`src/rtl/rot_frame_writer.sv`:
```
// rot_frame_writer: streams a 32x32 raster frame into a frame buffer, rotating
// write addresses by 0/90/180/270 degrees. Rotation support is compiled in
// with the ORIENT_ROT_EN macro; without it every frame is written in raster order.
module rot_frame_writer #(
  parameter int unsigned PIX_W = 8
) (
  input  logic             clk,
  input  logic             reset,
  input  logic             start,
  input  logic             abort,
  input  logic [1:0]       orient,
  input  logic             in_valid,
  output logic             in_ready,
  input  logic [PIX_W-1:0] in_pixel,
  output logic             wr_en,
  output logic [9:0]       wr_addr,
  output logic [PIX_W-1:0] wr_data,
  output logic             busy,
  output logic             frame_done
);

  localparam int unsigned DIM_W  = 5;
  localparam int unsigned ADDR_W = 10;

  typedef enum logic [1:0] {
    IDLE  = 2'd0,
    WRITE = 2'd1,
    DONE  = 2'd2
  } state_t;

  state_t            state, state_nx;
  logic [DIM_W-1:0]  r, c;
  logic              accept;
  logic              last_px;
  logic [ADDR_W-1:0] addr_map;

  assign in_ready = (state == WRITE) & ~abort;
  assign busy     = (state != IDLE);
  assign accept   = in_valid & in_ready;
  assign last_px  = (r == DIM_W'(31)) & (c == DIM_W'(31));

`ifdef ORIENT_ROT_EN
  logic [1:0] orient_q;

  // Raster (r,c) to rotated frame-buffer address
  always_comb begin
    addr_map = {r, c};
    case (orient_q)
      2'd1:    addr_map = {c, ~r};
      2'd2:    addr_map = {~r, ~c};
      2'd3:    addr_map = {~c, r};
      default: addr_map = {r, c};
    endcase
  end

  // Orientation is captured once per frame, at start
  always_ff @(posedge clk) begin
    if (!reset) begin
      orient_q <= 2'd0;
    end else if (state == IDLE && start) begin
      orient_q <= orient;
    end
  end
`else
  // Orientation port is kept for a stable port list but has no effect here
  logic unused_orient;
  assign unused_orient = ^orient;

  // Raster order only
  always_comb begin
    addr_map = {r, c};
  end
`endif

  // State register
  always_ff @(posedge clk) begin
    if (!reset) begin
      state <= IDLE;
    end else begin
      state <= state_nx;
    end
  end

  // Next-state logic
  always_comb begin
    state_nx = state;
    case (state)
      IDLE: begin
        if (start) state_nx = WRITE;
      end
      WRITE: begin
        if (abort) begin
          state_nx = IDLE;
        end else if (accept && last_px) begin
          state_nx = DONE;
        end
      end
      DONE:    state_nx = IDLE;
      default: state_nx = IDLE;
    endcase
  end

  // Raster position counters: column fastest, row advances on column wrap
  always_ff @(posedge clk) begin
    if (!reset) begin
      r <= '0;
      c <= '0;
    end else if (state == IDLE && start) begin
      r <= '0;
      c <= '0;
    end else if (accept) begin
      c <= c + DIM_W'(1);
      if (c == DIM_W'(31)) r <= r + DIM_W'(1);
    end
  end

  // Registered write port; address/data hold between writes
  always_ff @(posedge clk) begin
    if (!reset) begin
      wr_en      <= 1'b0;
      wr_addr    <= '0;
      wr_data    <= '0;
      frame_done <= 1'b0;
    end else begin
      wr_en      <= accept;
      frame_done <= accept & last_px;
      if (accept) begin
        wr_addr <= addr_map;
        wr_data <= in_pixel;
      end
    end
  end

endmodule

```
`config.mk`:
```
export PLATFORM = ihp-sg13g2
export DESIGN_NAME = rot_frame_writer
export DESIGN_NICKNAME = d
export VERILOG_FILES = /design/src/rtl/rot_frame_writer.sv
export SDC_FILE = /design/constraint.sdc
export NUM_CORES = 1
export LEC_CHECK = 0
export BUFFER_PORTS_ARGS = -buffer_cell sg13g2_buf_4
export CAP_MARGIN = 40
export CORE_ASPECT_RATIO = 1.75
export CORE_MARGIN = 20
export CORE_UTILIZATION = 29
export DETAILED_ROUTE_END_ITERATION = 8
export HOLD_SLACK_MARGIN = 0.02
export SETUP_SLACK_MARGIN = 0.05
export SLEW_MARGIN = 20
export SYNTH_ARGS = -nofsm -noshare
export SYNTH_HDL_FRONTEND = slang
export SYNTH_SLANG_ARGS = --single-unit
```
`constraint.sdc`:
```
create_clock -name clk -period 1.2 [get_ports clk]
set_input_delay 0.18 -clock clk [delete_from_list [all_inputs] [get_ports clk]]
set_output_delay 0.18 -clock clk [all_outputs]
set_load 0.1 [all_outputs]
```
## After elaboration in Yosys (flattened, before gate mapping)

Cells that the tools add are included.

- Output and inout port bits: 22
- Register bits after elaboration: 32
- Input bits: 15

- Bitwise operators: 6
- Equality and inequality tests: 5
- Add/sub/neg operators: 2
- Muxes and demuxes: 4
- Reductions and logical operators: 7

Operator list:

| operator | number |
|---|---|
| $add 5x1->5 const B | 2 |
| $eq 5x5->1 const B | 2 |
| $mux 2 | 3 |
| $and 1x1->1 | 4 |
| $pmux 2 s2 | 1 |
| $reduce_and 2->1 | 2 |
| $ne 3x2->1 const B | 1 |
| $eq 2x1->1 const B | 1 |
| $logic_and 1x1->1 | 2 |
| $logic_not 2->1 | 1 |
| $ne 2x2->1 const B | 1 |
| $not 1->1 | 2 |
| $reduce_bool 2->1 | 1 |
| $reduce_or 2->1 | 1 |

## Logic depth before layout (Yosys ltp)

Gate-level depths: netlist (run 1).

- Depth in word-level cells: 7
- Gate-level depth with buffers: 6
- Depth with buffers taken out: 4

## Worst setup path before layout (run 1)

OpenSTA, ideal clock, no wires.

- Path kind: reg2reg
- Start: reg state[0]
- End: reg state[0]
- Data required time: 1.072 ns
- Cell stages (with the launch flop): 6
- Path buffers: 1
- Setup slack: -0.251 ns
- Data arrival time: 1.323 ns
- Clock period less this slack: 1.451 ns
- Cells stage by stage: dfrbpq_1 > nor2b_2 > buf_2 > nor2b_1 > o21ai_1 > a21oi_1

- Cells in the longest elaborated chain, start to end: 6
- Elaborated cells on any way between the ends: 9

RTL lines:

| item | line | text |
|---|---|---|
| from (decl) | 31 | `state_t state, state_nx;` |
| from (signal assigned) | 80 | `state <= state_nx;` |
| $eq 2x1->1 | 37 | `assign in_ready = (state == WRITE) & ~abort;` |
| $and 1x1->1 | 37 |  |
| via in_ready | 13 | `output logic in_ready,` |
| $and 1x1->1 | 39 | `assign accept = in_valid & in_ready;` |
| $logic_and 1x1->1 | 94 | `end else if (accept && last_px) begin` |
| $ne 3x2->1 (no line) | - |  |
| $reduce_and 2->1 (no line) | - |  |

The timed path passes the listed nets, and every way through them passes these cells.
A chain may end at the register's enable or synchronous reset.

## Worst setup path after layout (run 1)

- Start: reg state[0]
- End: out in_ready

- Cells in the longest elaborated chain, start to end: 2

RTL lines:

| item | line |
|---|---|
| $eq 2x1->1 | 37 |
| $and 1x1->1 | 37 |
| to (decl) | 13 |

No other way between the ends.

==> flow_summary.yaml, run 1 <==
timing:
  setup_viol: 0
  slew_viol_final: 0
  finalCritPeriodShare_pct: 89.0
  hold_violations: 0
  skew_ns: 0.00220
  drv_fanout: 0
  max-slew-margin-rel_pct: 91.5
  setup-tns-final_ns: 0
  max_freq_mhz: 936
  post-route-min-period_ns: 1.07
  worst_slew_pin_slew_ns: 0.213
  rsz0062_at_grt: "no"
synth:
  postSynthCellCount: 155
  ys_seq_elements: 32
  syn_avg_cell_area_um2: 17.5
  ys_types: 25
  synth_top_area_share_pct: 57.9
  yosys_warnings: 1
  synth.area.top_cells: "dfrbpq_1 (58%), a21oi_1 (8.4%), nand3_1 (6.7%), nand2_1 (6.4%), o21ai_1 (2.0%)"
  syn_area_um2: 2710
  seq_area_frac_synth_pct: 57.9
  synth_area_leader_cell: "dfrbpq_1"
floorplanning:
  ios: 37
  core_area_um2: 9040
  fp.dieH_um: 168
  n_tap_cell: 0
  start_util_pct: 29.9
  die_area_um2: 19000
  rows: 33
  die_x_um: 113
setup_path:
  cpMaxStageDelayCell: "dfrbpq_1"
  worstPathCellList: "nor2b_2 > buf_8 > nor2b_2 > buf_8"
  cp.arrival_ns: 0.89
  required_ns: 1.02
  critPathMaxStageDelay_ns: 0.18
  r2r-start: "c[3]"
  r2r_end: "r[3]"
  rrSetupSlack_ns: 0.13
  cp_top_family: "simple AND/OR/NAND/NOR gates"
  critPathMaxFanout: 7
  path_buf_inv: 2
  cp-start-kind: "flop"
  reg2regPathDepth: 4
  path_class: "flop to output port"
  end_kind: "output port"
finish:
  final_area_um2: 3670
  area.growth.synth_to_final_pct: 35.5
  antenna_cells: 0
  layout.nets: 257
  layout-drive-gt1-share_pct: 23.3
  final_common_cell: "buf_4"
  final_cell_mix: "buf_4 (45), dfrbpq_1 (32), tiehi (32), a21oi_1 (25), nand2_1 (24)"
placed_design:
  gp_congestion: 0.453
  port-buffer-count: 34
  dpl.hpwl_um: 4040
  placedInstanceArea_um2: 3500
power:
  peakVddDrop_mv: 3.06
  power_switching_mw: 0.330
  p_total_mw: 2.11
  intPower_mw: 1.78
  pwr-share-clk_pct: 24.1
  p_leak_nw: 348
  switching_share_pct: 15.6
  p_seq_share_pct: 69.0
  power.density_nw_per_um2: 575
  p_comb_share_pct: 6.8
clock_network:
  cts-root-buf: "buf_4"
  h-tree-depth: 3
  cts.reportedPaths.clkPinSlew_ns: 0.04
  clock_latency_ns: 0.22
  cts_num_sinks: 32
  cts_made_buffers: 9
  clk_path_buf_depth: 2
  holdBufCountCts: 0
  cts_tree: "built"
detailed_routing:
  antenna_left: 0
  dr_wl_metal3_um: 1630
  drt_iter0_markers: 57
  drcViolationCount: 0
  vias: 1231
  wl_metal2_um: 3230
  viasPerCell: 5.13
  drtPass1Iterations: 4
  dr_wl_metal4_um: 91
  drt-wirelength-per-cell_um: 20.6
  drt-total-wl_um: 4950
global_route:
  grt-ovfl-total: 0
  grt_pass1_vias: 1307
  grt_max_degree: 9
  grt_pass1_wl_um: 8160
  antenna_found_initial: 0
  grt_usage_pct: 3.99
hold_path:
  min_path_cells: 3
  holdCritStartpoint: "reset"
  min_to: "state[0]"
  hp-class: "primary input to flop"
flow_run:
  cap_violations: 0
outcome:
  status: "finished clean"
-- per-stage QoR --
| step | worst slack [ns] | util [%] | cells | hold slack, ns |
|---|---|---|---|---|
| after floorplan | 0.0768 | - | 186 | 0.267 |
| after global placement | 0.0772 | 38.8 | 230 | 0.286 |
| after detailed placement | 0.0617 | 38.8 | 230 | 0.291 |
| after CTS | 0.0712 | 40.3 | 239 | 0.118 |
| after global routing | 0.0619 | 40.6 | 240 | 0.110 |
| final | 0.132 | 40.6 | 240 | 0.124 |
-- worst reg2reg max path: cells and delay by family, from the launching register on --
kind             cells  stage delay (ns)
flip-flops           1             0.22
multiplexers         1             0.18
AND/OR/NAND/NOR      3             0.55
-- cell usage after synthesis --
library cell and count:
nor4_1 2, buf_1 4, or3_1 3, xor2_1 3, buf_2 5, nor2b_2 1, a21oi_1 25, nand3b_1 1
nand2_1 24, o21ai_1 6, nor4_2 1, nand3_1 20, dfrbpq_1 32, tiehi 1, nor2_1 7, or3_2 1
and2_1 3, nand4_1 1, mux2_1 2, a21o_1 1, buf_4 2, and4_2 1, nor2b_1 3, inv_1 5
nor3_2 1
-- area by class of cell --
cell class                 instances  area [um^2]
timing repair buffer              56          706
clock buffer                       9          131
multi-input combinational        106         1000
tie                               32          232
sequential                        32         1570
inverter                           5         27.2
fill                             598         5370
-- logic make-up after synthesis --
family	share of synthesized area, %
flops	57.9
other cells	0.268
simple gates	23.1
buf+inv	4.83
compound gates	10.9
mux	1.34
xor+xnor	1.61
-- repair_timing --
action,4_1_cts,5_1_grt
setup buffers,0,1
resized for setup,2,2
endpoints found under the setup margin,1,1
pin swaps,0,0
-- state kept, by name, summed over array words and instances, names as in the netlist --
register and cells:
wr_addr 10, c 5, frame_done 1, wr_en 1, r 5, wr_data 8, state 2
-- how the worst max path moves through the flow --
stage,from,depth (start not counted),slack [ns],end
CTS,state[0],4,0.07,in_ready
finish,state[0],4,0.13,in_ready
global placement,in_valid,7,0.08,c[4]
detailed placement,in_valid,7,0.06,c[4]
global route,state[0],4,0.06,in_ready
floorplan,state[0],5,0.08,state[0]
-- per-layer routing --
layer | track usage [%] | share of wire, % | vias to the layer above
Metal5 | 0 | 0 | -
Metal2 | 12.4 | 65 | 519
Metal1 | - | - | 698
Metal4 | 0 | 1.8 | 0
Metal3 | 4.49 | 33 | 14
-- power groups by stage --
stage	Clock, mW	Combinational (mW)	Sequential (mW)
finish	0.509	0.144	1.46
global route	0.567	0.158	1.45
CTS	0.529	0.140	1.46
detailed placement	0	0.138	1.47
global placement	0	0.137	1.47
floorplan	0	0.0641	1.49
No activity file was read; power rests on OpenSTA's default activity.
==> run 2, diff against run 1 <==
==> constraint.sdc (replaced) <==
create_clock -name clk -period 1.2 [get_ports clk]
set_input_delay 0.06 -clock clk [delete_from_list [all_inputs] [get_ports clk]]
set_output_delay 0.06 -clock clk [all_outputs]
set_load 0.1 [all_outputs]
==> run 2 against run 1 <==
Against the previous run: register-to-register slack better by 0.02 ns; critical path depth rose by 2; wire length grew 2.7%; sequential share of layout area shrank 1.2 points; clock power is 0.8% higher; non-clock buffer count up 7; fmax grew 2.2%; die area unchanged; critical endpoint is now r[1]; highest routed layer unchanged.
==> flow_summary.yaml, run 2 (synthesis results as in run 1) <==
outcome:
  status: "finished clean"
detailed_routing:
  antenna_left: 0
  viasPerCell: 5.00
  wl_metal2_um: 3390
  dr_wl_metal3_um: 1640
  dr_wl_metal4_um: 55
  drcViolationCount: 0
  drtPass1Iterations: 4
  drt-wirelength-per-cell_um: 20.6
  vias: 1235
  drt-total-wl_um: 5090
  drt_iter0_markers: 34
finish:
  layout-drive-gt1-share_pct: 23.1
  antenna_cells: 0
  layout.nets: 264
  reg_top3: "wr_addr (10), wr_data (8)"
  area.growth.synth_to_final_pct: 39.4
  regMostFlops: "wr_addr"
  final_area_um2: 3770
  final_cell_mix: "buf_4 (45), dfrbpq_1 (32), tiehi (32), a21oi_1 (25), nand2_1 (24)"
  largest_reg_flops: 10
  final_common_cell: "buf_4"
timing:
  setup-tns-final_ns: 0
  drv_fanout: 0
  finalCritPeriodShare_pct: 87.1
  worst_slew_pin_slew_ns: 0.166
  setup_viol: 0
  hold_violations: 0
  layout_setup_ws_ns: 0.155
  post-route-min-period_ns: 1.05
  slew_viol_final: 0
  max_freq_mhz: 957
  max-slew-margin-rel_pct: 93.4
  rsz0062_at_grt: "no"
  skew_ns: 0.00417
placed_design:
  placedInstanceArea_um2: 3480
  dpl.hpwl_um: 3980
  gp_congestion: 0.453
  dp_slack_ns: 0.117
  port-buffer-count: 34
clock_network:
  cts_num_sinks: 32
  cts_made_buffers: 9
  clk_path_buf_depth: 2
  cts_tree: "built"
  clock_latency_ns: 0.22
  cts.reportedPaths.clkPinSlew_ns: 0.04
  h-tree-depth: 3
  cts-root-buf: "buf_4"
setup_path:
  end_kind: "flop"
  path_class: "flop to flop"
  required_ns: 1.30
  cp.arrival_ns: 1.14
  critPathMaxFanout: 8
  cp-start-kind: "flop"
global_route:
  grt_pass1_wl_um: 8290
  antenna_found_initial: 0
  grt-ovfl-total: 0
  grt_usage_pct: 4.18
  grt_max_degree: 9
  grt_pass1_vias: 1314
floorplanning:
  die_area_um2: 19000
  fp.dieH_um: 168
  core_area_um2: 9040
  die_x_um: 113
  rows: 33
  n_tap_cell: 0
  ios: 37
  start_util_pct: 29.9
power:
  p_leak_nw: 343
  peakVddDrop_mv: 1.61
  power.density_nw_per_um2: 563
flow_run:
  cap_violations: 0
hold_path:
  hp-class: "primary input to flop"
run 2: area by class of cell:
cell class                 count  area [um^2]
timing repair buffer          63          811
sequential                    32         1570
clock buffer                   9          131
tie                           32          232
inverter                       5         27.2
fill                         590         5270
multi-input combinational    106         1000
run 2: final timing paths:
kind / start / endpoint / slack [ns] / cells past startpoint
setup / recovery: state[0] / r[1] / 0.15 / 6
hold / removal: abort / state[0] / 0.09 / 4
setup reg to reg: state[0] / r[1] / 0.15 / 6
hold reg to reg: wr_data[6] / wr_data[6] / 0.30 / 2
run 2: per-layer routing:
layer   part of all wire (%)  vias up  global-route usage (%)
Metal2                    67      516                    13.3
Metal3                    32       14                    4.47
Metal5                     0        -                       0
Metal4                   1.1        0                       0
Metal1                     -      705                       -
run 2: where the power goes:
group | internal, mW | switching [mW] | total (mW)
Sequential | 1.45 | 0.00328 | 1.46
Clock | 0.273 | 0.239 | 0.513
Combinational | 0.0630 | 0.0925 | 0.155
run 2: per-stage QoR:
step                      total power [mW]  util (%)  hold slack [ns]  instances
after floorplan                       1.56         -            0.147        186
after global placement                1.61      38.5            0.226        228
after global routing                  2.20      41.7           0.0799        247
after detailed placement              1.61      38.5            0.231        228
after CTS                             2.14      41.5           0.0808        246
final                                 2.12      41.7           0.0934        247
run 2: timing repair:
item	in CTS	in global routing
resized for setup	0	2
endpoints found under the setup margin	0	9
hold endpoints to repair	10	0
hold buffers	9	0
setup buffers	0	1
run 2: critical path, stage by stage, from the launching register on:
cell,delay [ns]
dfrbpq_1,0.19
nor2b_2,0.13
nand3_1,0.13
buf_4,0.13
buf_1,0.11
or3_1,0.16
a21oi_1,0.07
==> run 3, diff against run 2 <==
Settings changed: RECOVER_POWER set to 25.
==> run 3 against run 2 <==
Against the previous run: flip-flop and latch count did not move; highest routed layer unchanged; clock power barely moved; non-clock buffer count did not move; cell count did not move; clock-buffer cell count did not move; global-route usage did not move; wire length rose by 0.53%; worst setup slack improved by 0.0017 ns.
==> flow_summary.yaml, run 3 (synthesis results as in run 1) <==
clock_network:
  cts.reportedPaths.clkPinSlew_ns: 0.04
  cts_made_buffers: 9
  clock_latency_ns: 0.22
  h-tree-depth: 3
  cts_tree: "built"
  cts_num_sinks: 32
  cts-root-buf: "buf_4"
  clk_path_buf_depth: 2
global_route:
  grt-ovfl-total: 0
  grt_pass1_wl_um: 8290
  antenna_found_initial: 0
  grt_pass1_vias: 1314
  grt_max_degree: 9
  grt_usage_pct: 4.18
finish:
  layout-drive-gt1-share_pct: 17.8
  final_area_um2: 3680
  reg_top3: "wr_addr (10), wr_data (8)"
  post-route-util_pct: 40.7
  final_cell_mix: "dfrbpq_1 (32), tiehi (32), buf_4 (32), a21oi_1 (25), buf_1 (25)"
  area.growth.synth_to_final_pct: 35.9
  antenna_cells: 0
  instances_no_fill: 247
  regMostFlops: "wr_addr"
  layout.nets: 264
  largest_reg_flops: 10
timing:
  skew_ns: 0.00475
  worst_slew_pin_slew_ns: 0.446
  max_freq_mhz: 958
  holdWs_ns: 0.0940
  finalCritPeriodShare_pct: 87.0
  post-route-min-period_ns: 1.04
  slew_viol_final: 0
  hold_violations: 0
  drv_fanout: 0
  setup-tns-final_ns: 0
  layout_setup_ws_ns: 0.156
  max-slew-margin-rel_pct: 82.2
  setup_viol: 0
  rsz0062_at_grt: "no"
power:
  peakVddDrop_mv: 1.95
  p_total_mw: 2.12
  p_leak_nw: 346
  power.density_nw_per_um2: 577
placed_design:
  gp_congestion: 0.453
  placed_cells: 228
  placedInstanceArea_um2: 3480
  port-buffer-count: 34
  dp_slack_ns: 0.117
  dpl.hpwl_um: 3980
setup_path:
  critPathMaxStageDelay_ns: 0.19
  required_ns: 1.30
  cp-start-kind: "flop"
  cp.arrival_ns: 1.14
  worstPathCellList: "nor2b_2 > nand3_1 > buf_4 > buf_1 > or3_1 > a21oi_1"
  cp_top_family: "simple AND/OR/NAND/NOR gates"
  critPathMaxFanout: 8
  end_kind: "flop"
  cpMaxStageDelayCell: "dfrbpq_1"
  path_buf_inv: 2
  path_class: "flop to flop"
detailed_routing:
  drt_iter0_markers: 38
  antenna_left: 0
  viasPerCell: 5.05
  vias: 1247
  drcViolationCount: 0
  drt-wirelength-per-cell_um: 20.7
  drt-total-wl_um: 5110
  drtPass1Iterations: 3
floorplanning:
  rows: 33
  die_x_um: 113
  core_area_um2: 9040
  die_area_um2: 19000
  n_tap_cell: 0
  fp.dieH_um: 168
  ios: 37
  start_util_pct: 29.9
outcome:
  status: "finished clean"
flow_run:
  cap_violations: 0
hold_path:
  hp-class: "primary input to flop"
==> run 3: changes by cell type in the layout (fill, tap and decap cells not counted) <==
cell	change
buf_1	+13
buf_4	-13
==> run 3: per-layer routing <==
layer	vias up	routed length, um	share of wire [%]	global-route usage (%)
Metal5	-	0	0	0
Metal4	0	78	1.5	0
Metal2	523	3390	66	13.3
Metal3	20	1650	32	4.47
Metal1	704	-	-	-
==> run 3: area by class of cell <==
| type | instances | area (um^2) |
|---|---|---|
| Clock buffer | 9 | 131 |
| Fill cell | 595 | 5360 |
| Inverter | 5 | 27.2 |
| Multi-Input combinational cell | 106 | 1000 |
| Sequential cell | 32 | 1570 |
| Tie cell | 32 | 232 |
| Timing Repair Buffer | 63 | 717 |
==> run 3: path summary, 6_finish.rpt <==
| check | slack [ns] | to | depth (start not counted) | from |
|---|---|---|---|---|
| max | 0.16 | r[1] | 6 | state[0] |
| max reg2reg | 0.16 | r[1] | 6 | state[0] |
| min | 0.09 | state[0] | 4 | abort |
| min reg2reg | 0.29 | wr_data[4] | 2 | wr_data[4] |
==> run 3: worst reg2reg max path, stage by stage (launching register included) <==
cell	delay [ns]
dfrbpq_1	0.19
nor2b_2	0.13
nand3_1	0.13
buf_4	0.13
buf_1	0.11
or3_1	0.16
a21oi_1	0.07
==> run 3: where the power goes <==
group / total [mW] / internal (mW) / switching (mW)
Clock: 0.515 / 0.273 / 0.241
Combinational: 0.152 / 0.0597 / 0.0925
Sequential: 1.46 / 1.45 / 0.00303
==> run 3: what timing repair did <==
item                                    4_1_cts  5_1_grt
endpoints found under the hold margin        10        0
setup buffers                                 0        1
hold buffers                                  9        0
gates resized for setup                       0        2
endpoints found under the setup margin        0        9
